File: config.mk
export PLATFORM = asap7
export DESIGN_NAME = mcycle_unit
export DESIGN_NICKNAME = d
export VERILOG_FILES = /design/src/rtl/mc_pkg.sv /design/src/rtl/mc_signfix.sv /design/src/rtl/mcycle_unit.sv
export SDC_FILE = /design/constraint.sdc
export NUM_CORES = 1
export LEC_CHECK = 0
export BUFFER_PORTS_ARGS = -buffer_cell BUFx2_ASAP7_75t_R
export CORE_AREA = 0.8 0.8 23 45.3
export CORNER = WC
export DETAILED_ROUTE_END_ITERATION = 10
export DIE_AREA = 0 0 23.8 46.1
export GPL_ROUTABILITY_DRIVEN = 0
export PLACE_DENSITY = 0.58
export SLEW_MARGIN = 20
export SYNTH_ARGS = -nofsm -noshare
export SYNTH_HDL_FRONTEND = slang
export SYNTH_SLANG_ARGS = --single-unit
File: constraint.sdc
# times in ps, capacitances in fF
create_clock -name CLK -period 1460 [get_ports CLK]
set_input_delay 146 -clock CLK [delete_from_list [all_inputs] [get_ports CLK]]
set_output_delay 146 -clock CLK [all_outputs]
set_load 2 [all_outputs]
File: src/rtl/mc_pkg.sv
// Shared definitions for the multi-cycle multiply/divide unit: op encodings,
// FSM state encoding and datapath sizing.
package mc_pkg;

    localparam int MC_WIDTH = 32;
    localparam int MC_ITERS = 32;

    typedef enum logic [1:0] {
        MC_UMUL = 2'b00,
        MC_SMUL = 2'b01,
        MC_UDIV = 2'b10,
        MC_SDIV = 2'b11
    } mc_op_e;

    typedef enum logic [1:0] {
        ST_IDLE    = 2'b00,
        ST_COMPUTE = 2'b01,
        ST_DONE    = 2'b10
    } mc_state_e;

endpackage

File: src/rtl/mc_signfix.sv
// Conditional two's-complement negate; yields a magnitude on operand entry and
// restores the sign on result exit.
module mc_signfix #(
    parameter int W = 32
) (
    input  logic [W-1:0] val_i,
    input  logic         neg_i,
    output logic [W-1:0] val_o
);

    assign val_o = neg_i ? -val_i : val_i;

endmodule

File: src/rtl/mcycle_unit.sv
// Iterative 32x32 multiply / 32/32 divide, one shift-add or restoring
// shift-subtract step per cycle on operand magnitudes.
//   state      | meaning
//   ST_IDLE    | waiting for Start; Busy follows Start
//   ST_COMPUTE | 32 iterations, counter 0..31
//   ST_DONE    | results valid, Done pulses for one cycle
module mcycle_unit
    import mc_pkg::*;
(
    input  logic                CLK,
    input  logic                Reset,
    input  logic                Start,
    input  logic [1:0]          MCOp,
    input  logic [MC_WIDTH-1:0] Operand1,
    input  logic [MC_WIDTH-1:0] Operand2,
    output logic [MC_WIDTH-1:0] Result1,
    output logic [MC_WIDTH-1:0] Result2,
    output logic                Busy,
    output logic                Done
);

    localparam logic [5:0] LAST_CNT = 6'(MC_ITERS - 1);

    mc_state_e           state_q;
    mc_op_e              op_q;
    logic [5:0]          cnt_q;
    logic [MC_WIDTH-1:0] m_q;
    logic [MC_WIDTH-1:0] hi_q;
    logic [MC_WIDTH-1:0] lo_q;
    logic                neg_q;
    logic                neg_rem_q;
    logic [MC_WIDTH-1:0] res1_q;
    logic [MC_WIDTH-1:0] res2_q;
    logic                done_q;

    mc_op_e                op_in;
    logic                  in_signed;
    logic                  in_div;
    logic                  is_div;
    logic [MC_WIDTH-1:0]   mag1;
    logic [MC_WIDTH-1:0]   mag2;
    logic [MC_WIDTH:0]     mul_sum;
    logic [MC_WIDTH:0]     trial;
    logic [MC_WIDTH-1:0]   diff;
    logic [MC_WIDTH-1:0]   hi_d;
    logic [MC_WIDTH-1:0]   lo_d;
    logic [2*MC_WIDTH-1:0] prod_fix;
    logic [MC_WIDTH-1:0]   quo_fix;
    logic [MC_WIDTH-1:0]   rem_fix;

    assign op_in     = mc_op_e'(MCOp);
    assign in_signed = (op_in == MC_SMUL) || (op_in == MC_SDIV);
    assign in_div    = (op_in == MC_UDIV) || (op_in == MC_SDIV);
    assign is_div    = (op_q == MC_UDIV) || (op_q == MC_SDIV);

    mc_signfix #(.W(MC_WIDTH)) u_mag1 (
        .val_i (Operand1),
        .neg_i (in_signed & Operand1[MC_WIDTH-1]),
        .val_o (mag1)
    );

    mc_signfix #(.W(MC_WIDTH)) u_mag2 (
        .val_i (Operand2),
        .neg_i (in_signed & Operand2[MC_WIDTH-1]),
        .val_o (mag2)
    );

    // hi holds the partial product / remainder, lo the multiplier / quotient.
    assign mul_sum = {1'b0, hi_q} + (lo_q[0] ? {1'b0, m_q} : '0);
    assign trial   = {hi_q, lo_q[MC_WIDTH-1]};
    assign diff    = trial[MC_WIDTH-1:0] - m_q;

    always_comb begin
        hi_d = hi_q;
        lo_d = lo_q;
        if (is_div) begin
            if (trial >= {1'b0, m_q}) begin
                hi_d = diff;
                lo_d = {lo_q[MC_WIDTH-2:0], 1'b1};
            end else begin
                hi_d = trial[MC_WIDTH-1:0];
                lo_d = {lo_q[MC_WIDTH-2:0], 1'b0};
            end
        end else begin
            hi_d = mul_sum[MC_WIDTH:1];
            lo_d = {mul_sum[0], lo_q[MC_WIDTH-1:1]};
        end
    end

    mc_signfix #(.W(2*MC_WIDTH)) u_fix_prod (
        .val_i ({hi_d, lo_d}),
        .neg_i (neg_q),
        .val_o (prod_fix)
    );

    mc_signfix #(.W(MC_WIDTH)) u_fix_quo (
        .val_i (lo_d),
        .neg_i (neg_q),
        .val_o (quo_fix)
    );

    mc_signfix #(.W(MC_WIDTH)) u_fix_rem (
        .val_i (hi_d),
        .neg_i (neg_rem_q),
        .val_o (rem_fix)
    );

    always_ff @(posedge CLK) begin
        if (Reset) begin
            state_q   <= ST_IDLE;
            op_q      <= MC_UMUL;
            cnt_q     <= '0;
            m_q       <= '0;
            hi_q      <= '0;
            lo_q      <= '0;
            neg_q     <= 1'b0;
            neg_rem_q <= 1'b0;
            res1_q    <= '0;
            res2_q    <= '0;
            done_q    <= 1'b0;
        end else begin
            done_q <= 1'b0;
            case (state_q)
                ST_IDLE: begin
                    if (Start) begin
                        op_q  <= op_in;
                        cnt_q <= '0;
                        hi_q  <= '0;
                        m_q   <= in_div ? mag2 : mag1;
                        lo_q  <= in_div ? mag1 : mag2;
                        // Divide by zero keeps the quotient unnegated so it stays all ones;
                        // the remainder correction then reproduces the dividend exactly.
                        neg_q     <= in_signed & (Operand1[MC_WIDTH-1] ^ Operand2[MC_WIDTH-1])
                                     & ~(in_div & (Operand2 == '0));
                        neg_rem_q <= in_signed & Operand1[MC_WIDTH-1];
                        state_q   <= ST_COMPUTE;
                    end
                end
                ST_COMPUTE: begin
                    hi_q  <= hi_d;
                    lo_q  <= lo_d;
                    cnt_q <= cnt_q + 6'd1;
                    if (cnt_q == LAST_CNT) begin
                        state_q <= ST_DONE;
                        done_q  <= 1'b1;
                        if (is_div) begin
                            res1_q <= quo_fix;
                            res2_q <= rem_fix;
                        end else begin
                            res1_q <= prod_fix[MC_WIDTH-1:0];
                            res2_q <= prod_fix[2*MC_WIDTH-1:MC_WIDTH];
                        end
                    end
                end
                ST_DONE: state_q <= ST_IDLE;
                default: state_q <= ST_IDLE;
            endcase
        end
    end

    assign Busy    = ~Reset & (((state_q == ST_IDLE) & Start) | (state_q == ST_COMPUTE));
    assign Done    = done_q;
    assign Result1 = res1_q;
    assign Result2 = res2_q;

endmodule

# Word-level counts from Yosys, hierarchy flattened

Cells that the tools add are included.

Register bits: 173
Output and inout bits: 66
Word-level logic and storage cells: 76

Add/subtract/negate cells: 8
Order comparisons: 1
Eq/ne operators: 9
Multiplexer cells: 24
Bitwise logic cells: 12
Reduce and logical (&&, ||, !) cells: 11

Operator list:

| kind                                          | count |
|---|---|
| 2-to-1 mux 32 bit                             | 14 |
| negator 32 bit                                | 4 |
| one-hot mux 32 bit (2 select lines)           | 2 |
| 2-to-1 mux 64 bit                             | 1 |
| negator 64 bit                                | 1 |
| adder 32 x 32 -> 33 bit                       | 1 |
| greater-or-equal comparator 33 x 32 -> 1 bit  | 1 |
| zero test 32 bit                              | 1 |
| subtractor 32 bit                             | 1 |
| one-hot mux 6 bit (2 select lines)            | 1 |
| == test 2 bit, second input constant          | 4 |
| AND reduction 2 bit                           | 4 |
| AND 1 bit                                     | 7 |
| adder 6 x 1 -> 6 bit, second input constant   | 1 |
| == test 6 x 5 -> 1 bit, second input constant | 1 |
| 2-to-1 mux 6 bit                              | 1 |
| == test 2 x 1 -> 1 bit, second input constant | 2 |
| 2-to-1 mux 2 bit                              | 2 |
| inequality test 2 bit, second input constant  | 2 |
| one-hot mux 2 bit (2 select lines)            | 1 |
| logical OR 1 bit                              | 3 |
| inverter 1 bit                                | 3 |
| zero test 2 bit                               | 1 |
| 2-to-1 mux 1 bit                              | 2 |
| 4 further kinds                               | 4 |

# Depth between registers and ports, before layout

Gate-level depths: netlist (run 1).

Depth after elaboration: 7
Mapped depth: 24
Depth with buffers taken out: 16

# Hierarchy

From an unflattened synthesis (run 1), not the netlist that was laid out.

Cell total of the unflattened synthesis: 2,851
Area, all modules: 327.613 µm²

By module, submodules not included:

| module                     | instances | cells each | area each (µm²) | sequential area each (µm²) |
|---|---|---|---|---|
| mcycle_unit                | 1         | 2,194      | 245.265         | 50.155 |
| mc_signfix (u_fix_quo ...) | 4         | 104        | 13.428          | 0.000 |
| mc_signfix (u_fix_prod)    | 1         | 241        | 28.635          | 0.000 |

# Worst setup path before layout (run 1)

OpenSTA, ideal clock, no wires.

Path type: register to register
Start: register lo_q[0]
End: register res2_q[12], in the netlist Result2[12]
Library setup time: 8.5 ps
Arrival: 1,224.7 ps
Data required time: 1,451.5 ps
Slack: 226.8 ps
Stages on the path, launching flop included: 25
Period minus slack after synthesis: 1,233.2 ps
Cells stage by stage: DFFHQNx1 -> BUFx2 -> BUFx2 -> BUFx2 -> BUFx2 -> BUFx2 -> BUFx2 -> OR2x2 -> FAx1 -> INVx1 -> OA21x2 -> OR3x1 -> AO33x2 -> BUFx2 -> AO22x1 -> XNOR2x2 -> AO22x1 -> AO211x2 -> OA211x2 -> AND5x1 -> OA211x2 -> OR3x1 -> AO21x1 -> OA211x2 -> BUFx2

Longest elaborated chain between the ends: 6
Elaborated cells between the ends (all ways): 9

RTL lines:

| what                                                   | RTL line           | RTL |
|---|---|---|
| start, declared                                        | mcycle_unit.sv:29  | `logic [MC_WIDTH-1:0] lo_q;` |
| start signal, assigned                                 | mcycle_unit.sv:130 | `lo_q <= in_div ? mag1 : mag2;` |
| start signal, assigned                                 | mcycle_unit.sv:141 | `lo_q <= lo_d;` |
| 2-to-1 mux 32 bit                                      | mcycle_unit.sv:69  | `assign mul_sum = {1'b0, hi_q} + (lo_q[0] ? {1'b0, m_q} : '0);` |
| adder 32 x 32 -> 33 bit                                | mcycle_unit.sv:69  |  |
| 2-to-1 mux 32 bit                                      | mcycle_unit.sv:76  | `if (is_div) begin` |
| negator 64 bit or negator 32 bit (tied branches)       | mc_signfix.sv:11   | `assign val_o = neg_i ? -val_i : val_i;` |
| 2-to-1 mux 64 bit or 2-to-1 mux 32 bit (tied branches) | mc_signfix.sv:11   |  |
| 2-to-1 mux 32 bit (*)                                  | mcycle_unit.sv:146 | `if (is_div) begin` |
| end signal, assigned                                   | mcycle_unit.sv:148 | `res2_q <= rem_fix;` |
| end signal, assigned                                   | mcycle_unit.sv:151 | `res2_q <= prod_fix[2*MC_WIDTH-1:MC_WIDTH];` |
| end, declared                                          | mcycle_unit.sv:33  | `logic [MC_WIDTH-1:0] res2_q;` |

Mark *: on every way between the ends. The rest lies on a longest branch, timed or not.
A chain may end at the register's enable or synchronous reset.

# Worst setup path after layout (run 1)

Start: register lo_q[0]
End: register res2_q[31], in the netlist Result2[31]

The elaborated chain is that of the path after synthesis.

==> impl_metrics.ini, run 1 <==
[cts]
cts_hold_buf = 0
clk_path_buf_depth = 2
postCtsSetupBuffers = 0
cts_made_buffers = 17
clock_latency_ps = 102
numClockSinks = 172
cts_max_level = 4
cts_tree = done
post_cts_resized = 0
clk_pin_slew_worst_paths_ps = 19
cts_root_buf = BUFx16f

[sta]
fin_crit_sh = 0.789
finClkSkew_ps = 14.9
worst_pin_slew_ps = 245
slew_headroom = 0.235
rsz0062_at_grt = false
hold_violations = 0
max_freq_mhz = 868
slew_viol_final = 0
setup_viol = 0
layout_min_cycle_time_ps = 1152
fin_setup_tns_ps = 0

[layout]
fin_area_um2 = 309
syn2layout_area_growth_pct = 5.96
antenna_cells = 0
final_util = 0.316
final_net_count = 2526
drive_gt1_frac = 0.445

[critical_path]
worstSetupStartpointType = flop
crit_fanout = 56
crit_required_ps = 1535
r2r_cells = 14
crit_path_end_kind = flop
cp.arrival_ps = 1226
critPathKind = flop to flop

[routing]
route.detailed.drc = 0
wirelength_um = 8730
vias_per_cell = 8.66
dr.pass1.iters = 6
num_vias = 24200
wl_per_cell_um = 3.12
antenna_left = 0
drt_iter0_drc = 572

[synthesis]
ys.flop_type = DFFHQNx1
yosys_warnings = 1
seq_area_frac_synth = 0.172
synth_area_um2 = 292
ys_ff_latch = 172
synth_fp_nets = 2572
synth_cells = 2501
syn_area_per_cell_um2 = 0.117
async_flop_share = 0
synth.distinct_cells = 40

[placed_design]
io_buffer_count = 134
placed_area_um2 = 297
dp_hpwl_um = 6770

[power]
ir_worst_vdd_v = 0.000776
powerDensity_nw_per_um2 = 1610
p_leak_nw = 4010

[grt]
grtUsageTotal = 0.0933
grt_overflow = 0
grt_pass1_vias = 20100
grt_busiest_layer = M2
m2_usage = 0.229
grt_util_m4 = 0.0207
grt_pass1_wl_um = 12500
m3_usage = 0.188
grt_max_degree = 63

[min_path]
min_path_cells = 2
hp-class = flop to flop

[floorplan]
die_y_um = 46.1
pin_count = 135
die_w_um = 23.8
num_rows = 164
dieArea_um2 = 1100
core_area_um2 = 980
initial_core_util = 0.298

[outcome]
status = finished, final reports clean

[flow_run]
maxCapViolCount = 0
## cell type report
class                      count  area, um2
fill                        4506        671
tap                          328       9.56
inverter                     164       7.26
sequential                   172       50.2
multi-input combinational   1923        217
timing repair buffer         177       13.9
clock buffer                  24       9.42
clock inverter                 8       1.97
## cell usage in the layout (no fill, tap or decap), types with 96 or more instances in the layout
cell      count
XNOR2x2     198
NOR2x1      122
NAND2x1     159
INVx1       162
AND2x2      222
AND3x1       96
OA21x2      130
DFFHQNx1    169
OA211x2     110
BUFx2       163
AO21x1      184
## cells by family (layout without fill, tap and decap cells)
family | Yosys count | after routing | synth area share
simple gates | 909 | 909 | 0.287
flops | 172 | 172 | 0.172
compound gates | 752 | 752 | 0.314
buf+inv | 406 | 373 | 0.0850
xor+xnor | 237 | 237 | 0.130
fa+ha+maj | 25 | 25 | 0.0117
## per-stage QoR
stage               instances  power (mW)  worst slack, ps  hold slack [ps]
detailed placement       2758       0.326              343             93.0
CTS                      2790       0.497              342             94.2
floorplan                2501       0.297              227             90.9
global route             2796       0.511              304             97.8
finish                   2796       0.499              308             93.9
global placement         2758       0.325              346             93.6
## where the power goes
part           internal [mW]  leakage [nW]  switching (mW)
clock                  0.118           228          0.0543
combinational         0.0919          3330           0.102
sequential             0.117           451          0.0112
## final timing paths
path / from / to / slack [ps]
max: lo_q[0]$_SDFFE_PP0P_ / Result2[31]$_SDFFE_PP0P_ / 308
min: Result2[6]$_SDFFE_PP0P_ / Result2[6]$_SDFFE_PP0P_ / 94
max reg2reg: lo_q[0]$_SDFFE_PP0P_ / Result2[31]$_SDFFE_PP0P_ / 308
min reg2reg: Result2[6]$_SDFFE_PP0P_ / Result2[6]$_SDFFE_PP0P_ / 94
## critical path, stage by stage, from the launching register on
cell and delay, ps:
DFFHQNx3 177, BUFx5 103, OA21x2 69, OR4x1 63
OA211x2 60, OR4x1 69, AO21x1 51, XNOR2x2 47
AOI221x1 77, OA21x2 70, AND4x1 93, AND5x1 78
AO21x1 38, AO21x1 33, AO211x2 40
## synth_stat cells (43+ instances only)
library cell  number  area, um2
OR3x1             87       7.61
INVx1            164       7.17
OR2x2             71       6.21
AND2x2           222       19.4
NOR2x1           122       10.7
AOI21x1           49       5.72
NAND2x1          159       13.9
AND4x1            43       4.39
XNOR2x2          198       31.8
OA21x2           130       13.3
AND3x1            96       8.40
BUFx2            241       17.6
AO21x1           185       16.2
DFFHQNx1         172       50.2
OA211x2          110       12.8
## sequential cells by signal, indices dropped and copies added (netlist names)
name,flops
Done,1
Result1,32
Result2,32
cnt_q,6
hi_q,32
lo_q,32
m_q,32
neg_q,1
neg_rem_q,1
op_q,1
state_q,2
## metal layers
metal / routed length (um) / vias up / share of wire
M7: 0 / - / 0
M6: 0 / 0 / 0
M5: 156 / 2 / 0.018
M4: 831 / 115 / 0.095
M3: 4250 / 1637 / 0.49
M2: 3490 / 13700 / 0.40
M1: - / 8798 / -
(Power assumes the default switching activity.)
==> inputs of run 2 (changes only) <==
==> constraint.sdc (replaced) <==
# times in ps, capacitances in fF
create_clock -name CLK -period 1080 [get_ports CLK]
set_input_delay 108 -clock CLK [delete_from_list [all_inputs] [get_ports CLK]]
set_output_delay 108 -clock CLK [all_outputs]
set_load 2 [all_outputs]
==> impl_metrics.ini, run 2 (same netlist as run 1, synthesis figures left out) <==
[outcome]
status = finished, final reports clean

[sta]
slew_viol_final = 0
setup_viol = 0
fin_setup_tns_ps = 0
finClkSkew_ps = 8.90
fin_crit_sh = 0.940
max_freq_mhz = 985
worst_pin_slew_ps = 248
rsz0062_at_grt = false
layout_min_cycle_time_ps = 1015
slew_headroom = 0.225
hold_violations = 0

[cts]
clk_pin_slew_worst_paths_ps = 21
cts_max_level = 4
cts_hold_buf = 0
clk_path_buf_depth = 2
cts_made_buffers = 17
numClockSinks = 172
cts_tree = done
cts_root_buf = BUFx16f
clock_latency_ps = 97
postCtsSetupBuffers = 0
post_cts_resized = 0

[placed_design]
io_buffer_count = 134
dp_hpwl_um = 6910

[grt]
grt_pass1_vias = 20500
grt_pass1_wl_um = 12600
grt_overflow = 0
grtUsageTotal = 0.0937
grt_max_degree = 69

[critical_path]
startpoint = hi_q[0]$_SDFFE_PP0P_
critPathKind = flop to flop
cp.arrival_ps = 1089
r2r_cells = 16
crit_path_end_kind = flop
crit_fanout = 8
r2r_start = hi_q[0]$_SDFFE_PP0P_
r2r-end = Result2[31]$_SDFFE_PP0P_
cp-endpoint = Result2[31]$_SDFFE_PP0P_
reg2reg_slack_ps = 65
crit_required_ps = 1154
worstSetupStartpointType = flop

[floorplan]
die_w_um = 23.8
core_area_um2 = 980
initial_core_util = 0.298
die_y_um = 46.1
dieArea_um2 = 1100
num_rows = 164
pin_count = 135

[layout]
final_common_cell = BUFx2
final_net_count = 2601
drive_gt1_frac = 0.463
nFillCells = 4513
antenna_cells = 0
syn2layout_area_growth_pct = 8.06
most-common-layout-cells = 233 x BUFx2, 222 x AND2x2, 198 x XNOR2x2

[power]
p_leak_nw = 4130
power.total_mw = 0.667
ir_worst_vdd_v = 0.00109
powerDensity_nw_per_um2 = 2110

[routing]
wl_per_cell_um = 3.06
num_vias = 24500
antenna_left = 0
dr.pass1.iters = 6
drt_iter0_drc = 695
route.detailed.drc = 0
wirelength_um = 8800
vias_per_cell = 8.54

[min_path]
hp-class = primary input to flop

[flow_run]
maxCapViolCount = 0
-- run 2: cell types whose count changed in the layout (fill, tap and decap cells not counted), sizes merged --
| cell | previous run | this run |
|---|---|---|
| BUF | 201 | 273 |
| CKINVDC | 5 | 7 |
| INV | 167 | 168 |
-- run 2: area by class of cell --
cell class	instances	area [um2]	share of cell area
Timing Repair Buffer	252	19.9	0.0632
Tap cell	328	9.56	0.0303
Inverter	164	7.25	0.0230
Multi-Input combinational cell	1923	217	0.689
Clock buffer	21	8.47	0.0268
Sequential cell	172	50.2	0.159
Clock inverter	11	2.68	0.00850
-- run 2: worst min path at each step --
stage                     depth (start not counted)                      from  slack [ps]                        to
final                                             4              Operand1[10]          89     lo_q[10]$_SDFFE_PP0P_
after global routing                              4              Operand1[10]          91     lo_q[10]$_SDFFE_PP0P_
after CTS                                         4              Operand1[10]          84     lo_q[10]$_SDFFE_PP0P_
after detailed placement                          2  Result2[17]$_SDFFE_PP0P_          93  Result2[17]$_SDFFE_PP0P_
after global placement                            2  Result2[17]$_SDFFE_PP0P_          94  Result2[17]$_SDFFE_PP0P_
after floorplan                                   2  Result2[11]$_SDFFE_PP0P_          91  Result2[11]$_SDFFE_PP0P_
-- run 2: per-stage QoR --
stage	std cells	hold slack [ps]	instance area, um2	util	setup WS (ps)
2_1_floorplan	2501	90.9	293	-	2.03
3_3_place_gp	2836	93.7	303	0.310	33.0
3_5_place_dp	2836	93.4	303	0.310	28.3
4_1_cts	2868	84.0	315	0.321	79.1
5_1_grt	2871	90.5	316	0.322	43.4
6_report	2871	89.1	316	0.322	65.0
-- run 2: worst max-delay path: stages, from the launching register on --
cell	delay [ps]
DFFHQNx1	126
OR3x1	73
FAx1	55
INVx1	42
OA21x2	45
OR3x1	49
AO33x2	82
AO21x2	55
OA211x2	60
XNOR2x2	46
NAND2x1	16
OA31x2	77
AND4x2	82
AND5x1	70
AO21x1	38
AO21x1	33
AO211x2	39
-- run 2: power breakdown --
group | total [mW] | internal, mW | switching (mW)
combinational | 0.279 | 0.129 | 0.146
clock | 0.222 | 0.147 | 0.0752
sequential | 0.167 | 0.158 | 0.00814
total | 0.667 | 0.434 | 0.229
-- run 2: routing by layer --
| metal | wire length [um] | vias up | global-route usage | share of wire |
|---|---|---|---|---|
| M5 | 177 | 5 | 0.0166 | 0.020 |
| M7 | 1 | - | 0 | 0.00011 |
| M6 | 0 | 3 | 0 | 0 |
| M1 | - | 8948 | - | - |
| M2 | 3540 | 13700 | 0.230 | 0.40 |
| M3 | 4220 | 1722 | 0.185 | 0.48 |
| M4 | 856 | 122 | 0.0234 | 0.097 |
==> inputs of run 3 (changes only) <==
--- a/config.mk
+++ b/config.mk
@@ -5,13 +5,14 @@
 export SDC_FILE = /design/constraint.sdc
 export NUM_CORES = 1
 export LEC_CHECK = 0
-export BUFFER_PORTS_ARGS = -buffer_cell BUFx2_ASAP7_75t_R
 export CORE_AREA = 0.8 0.8 23 45.3
 export CORNER = WC
 export DETAILED_ROUTE_END_ITERATION = 10
 export DIE_AREA = 0 0 23.8 46.1
+export DONT_BUFFER_PORTS = 1
 export GPL_ROUTABILITY_DRIVEN = 0
-export PLACE_DENSITY = 0.58
+export PLACE_DENSITY = 0.57
+export SKIP_CTS_REPAIR_TIMING = 1
 export SLEW_MARGIN = 20
 export SYNTH_ARGS = -nofsm -noshare
 export SYNTH_HDL_FRONTEND = slang
==> impl_metrics.ini, run 3 (same netlist as run 1, synthesis figures left out) <==
[power]
power.total_mw = 0.656
ir_worst_vdd_v = 0.00105
powerDensity_nw_per_um2 = 2140
p_leak_nw = 3900

[outcome]
status = finished, final reports clean

[placed_design]
io_buffer_count = 0
dp_cells = 2709
dp_hpwl_um = 6880

[cts]
cts_max_level = 4
numClockSinks = 172
clk_path_buf_depth = 2
cts_root_buf = BUFx16f
cts_tree = done
clk_pin_slew_worst_paths_ps = 20
cts_made_buffers = 17
clock_latency_ps = 97

[floorplan]
core_area_um2 = 980
dieArea_um2 = 1100
pin_count = 135
initial_core_util = 0.298
num_rows = 164
die_y_um = 46.1
die_w_um = 23.8

[critical_path]
r2r_cells = 15
r2r_start = lo_q[0]$_SDFFE_PP0P_
r2r-end = Result2[31]$_SDFFE_PP0P_
crit_fanout = 62
worstSetupStartpointType = flop
critPathKind = flop to flop
cp.arrival_ps = 1093
crit_required_ps = 1154
crit_path_end_kind = flop
reg2reg_slack_ps = 60

[sta]
worst_pin_slew_ps = 261
layout_min_cycle_time_ps = 1020
fin_setup_tns_ps = 0
fin_crit_sh = 0.944
rsz0062_at_grt = false
slew_headroom = 0.186
slew_viol_final = 0
setup_viol = 0
max_freq_mhz = 981
hold_violations = 0
finClkSkew_ps = 10.8

[grt]
grt_pass1_vias = 19600
m3_usage = 0.186
m2_usage = 0.217
grt_max_degree = 81
grt_overflow = 0
grt_pass1_wl_um = 12400
grt_busiest_layer = M2
grtUsageTotal = 0.0929
grt_util_m4 = 0.0382

[layout]
final_common_cell = AND2x2
most-common-layout-cells = 222 x AND2x2, 198 x XNOR2x2, 183 x AO21x1
nFillCells = 4496
antenna_cells = 0
final_net_count = 2473
syn2layout_area_growth_pct = 4.76
instances_no_fill = 2743
drive_gt1_frac = 0.435

[routing]
route.detailed.drc = 0
vias_per_cell = 8.61
dr.pass1.iters = 4
wirelength_um = 8720
num_vias = 23600
drt_iter0_drc = 673
wl_per_cell_um = 3.18
antenna_left = 0

[min_path]
min_to = Result2[6]$_SDFFE_PP0P_
hold_path_startpoint = Reset
min_path_cells = 2
hp-class = primary input to flop

[flow_run]
maxCapViolCount = 0
-- run 3: cell count changes in the layout (fill, tap and decap cells not counted) --
cell and delta:
BUFx10 +1, CKINVDCx10 +2, BUFx6f -3, BUFx3 -1, BUFx16f -3, BUFx24 -1, CKINVDCx9p33 +1, INVx6 +1
BUFx4 -1, BUFx2 -123, CKINVDCx6p67 +1, INVx5 -1, CKINVDCx5p33 -1
-- run 3: layout make-up --
cell class	count	area [um2]	area share
Sequential cell	172	50.2	0.164
Tap cell	328	9.56	0.0313
Timing Repair Buffer	124	9.86	0.0322
Clock buffer	18	7.76	0.0254
Clock inverter	14	3.83	0.0125
Inverter	164	7.25	0.0237
Multi-Input combinational cell	1923	217	0.711
-- run 3: report_power, final --
part	internal (mW)	switching, mW	total [mW]
clock network	0.139	0.0806	0.220
registers	0.158	0.00839	0.167
logic	0.126	0.140	0.269
total	0.423	0.229	0.656
-- run 3: per-layer routing --
layer  wire length, um  share of wire  up-vias
M7                   0              0        -
M6                   0              0        0
M5                 108          0.012        0
M4                1050           0.12       93
M3                4220           0.48     1568
M2                3350           0.38    13300
M1                   -              -     8692
-- run 3: metrics by stage --
step / worst slack (ps) / utilization / hold WS (ps) / instance area, um2
2_1_floorplan: 2.03 / - / 90.9 / 293
3_3_place_gp: 67.5 / 0.300 / 93.4 / 294
3_5_place_dp: 61.2 / 0.300 / 93.2 / 294
4_1_cts: 86.7 / 0.312 / 7.26 / 306
5_1_grt: 41.6 / 0.312 / 27.0 / 306
6_report: 60.2 / 0.312 / 30.0 / 306
-- run 3: critical path: stages, from the launching register on --
cell and delay [ps]:
DFFHQNx3 122, BUFx6f 65, BUFx5 116, OR5x1 78, AND3x1 35, OR2x2 46, OR3x1 46, OA211x2 55
XNOR2x2 45, NAND2x1 16, OA31x2 72, AND4x2 75, AND5x1 69, AO21x1 39, AO21x1 33, AO211x2 40
-- run 3: worst max path at each step --
stage                               end                 start  slack [ps]
2_1_floorplan  Result2[12]$_SDFFE_PP0P_  lo_q[0]$_SDFFE_PP0P_           2
3_3_place_gp       m_q[30]$_SDFFE_PP0P_           Operand1[4]          68
3_5_place_dp       m_q[30]$_SDFFE_PP0P_           Operand1[4]          61
4_1_cts        Result2[27]$_SDFFE_PP0P_  lo_q[0]$_SDFFE_PP0P_          87
5_1_grt        Result2[29]$_SDFFE_PP0P_  lo_q[0]$_SDFFE_PP0P_          42
6_report       Result2[31]$_SDFFE_PP0P_  lo_q[0]$_SDFFE_PP0P_          60
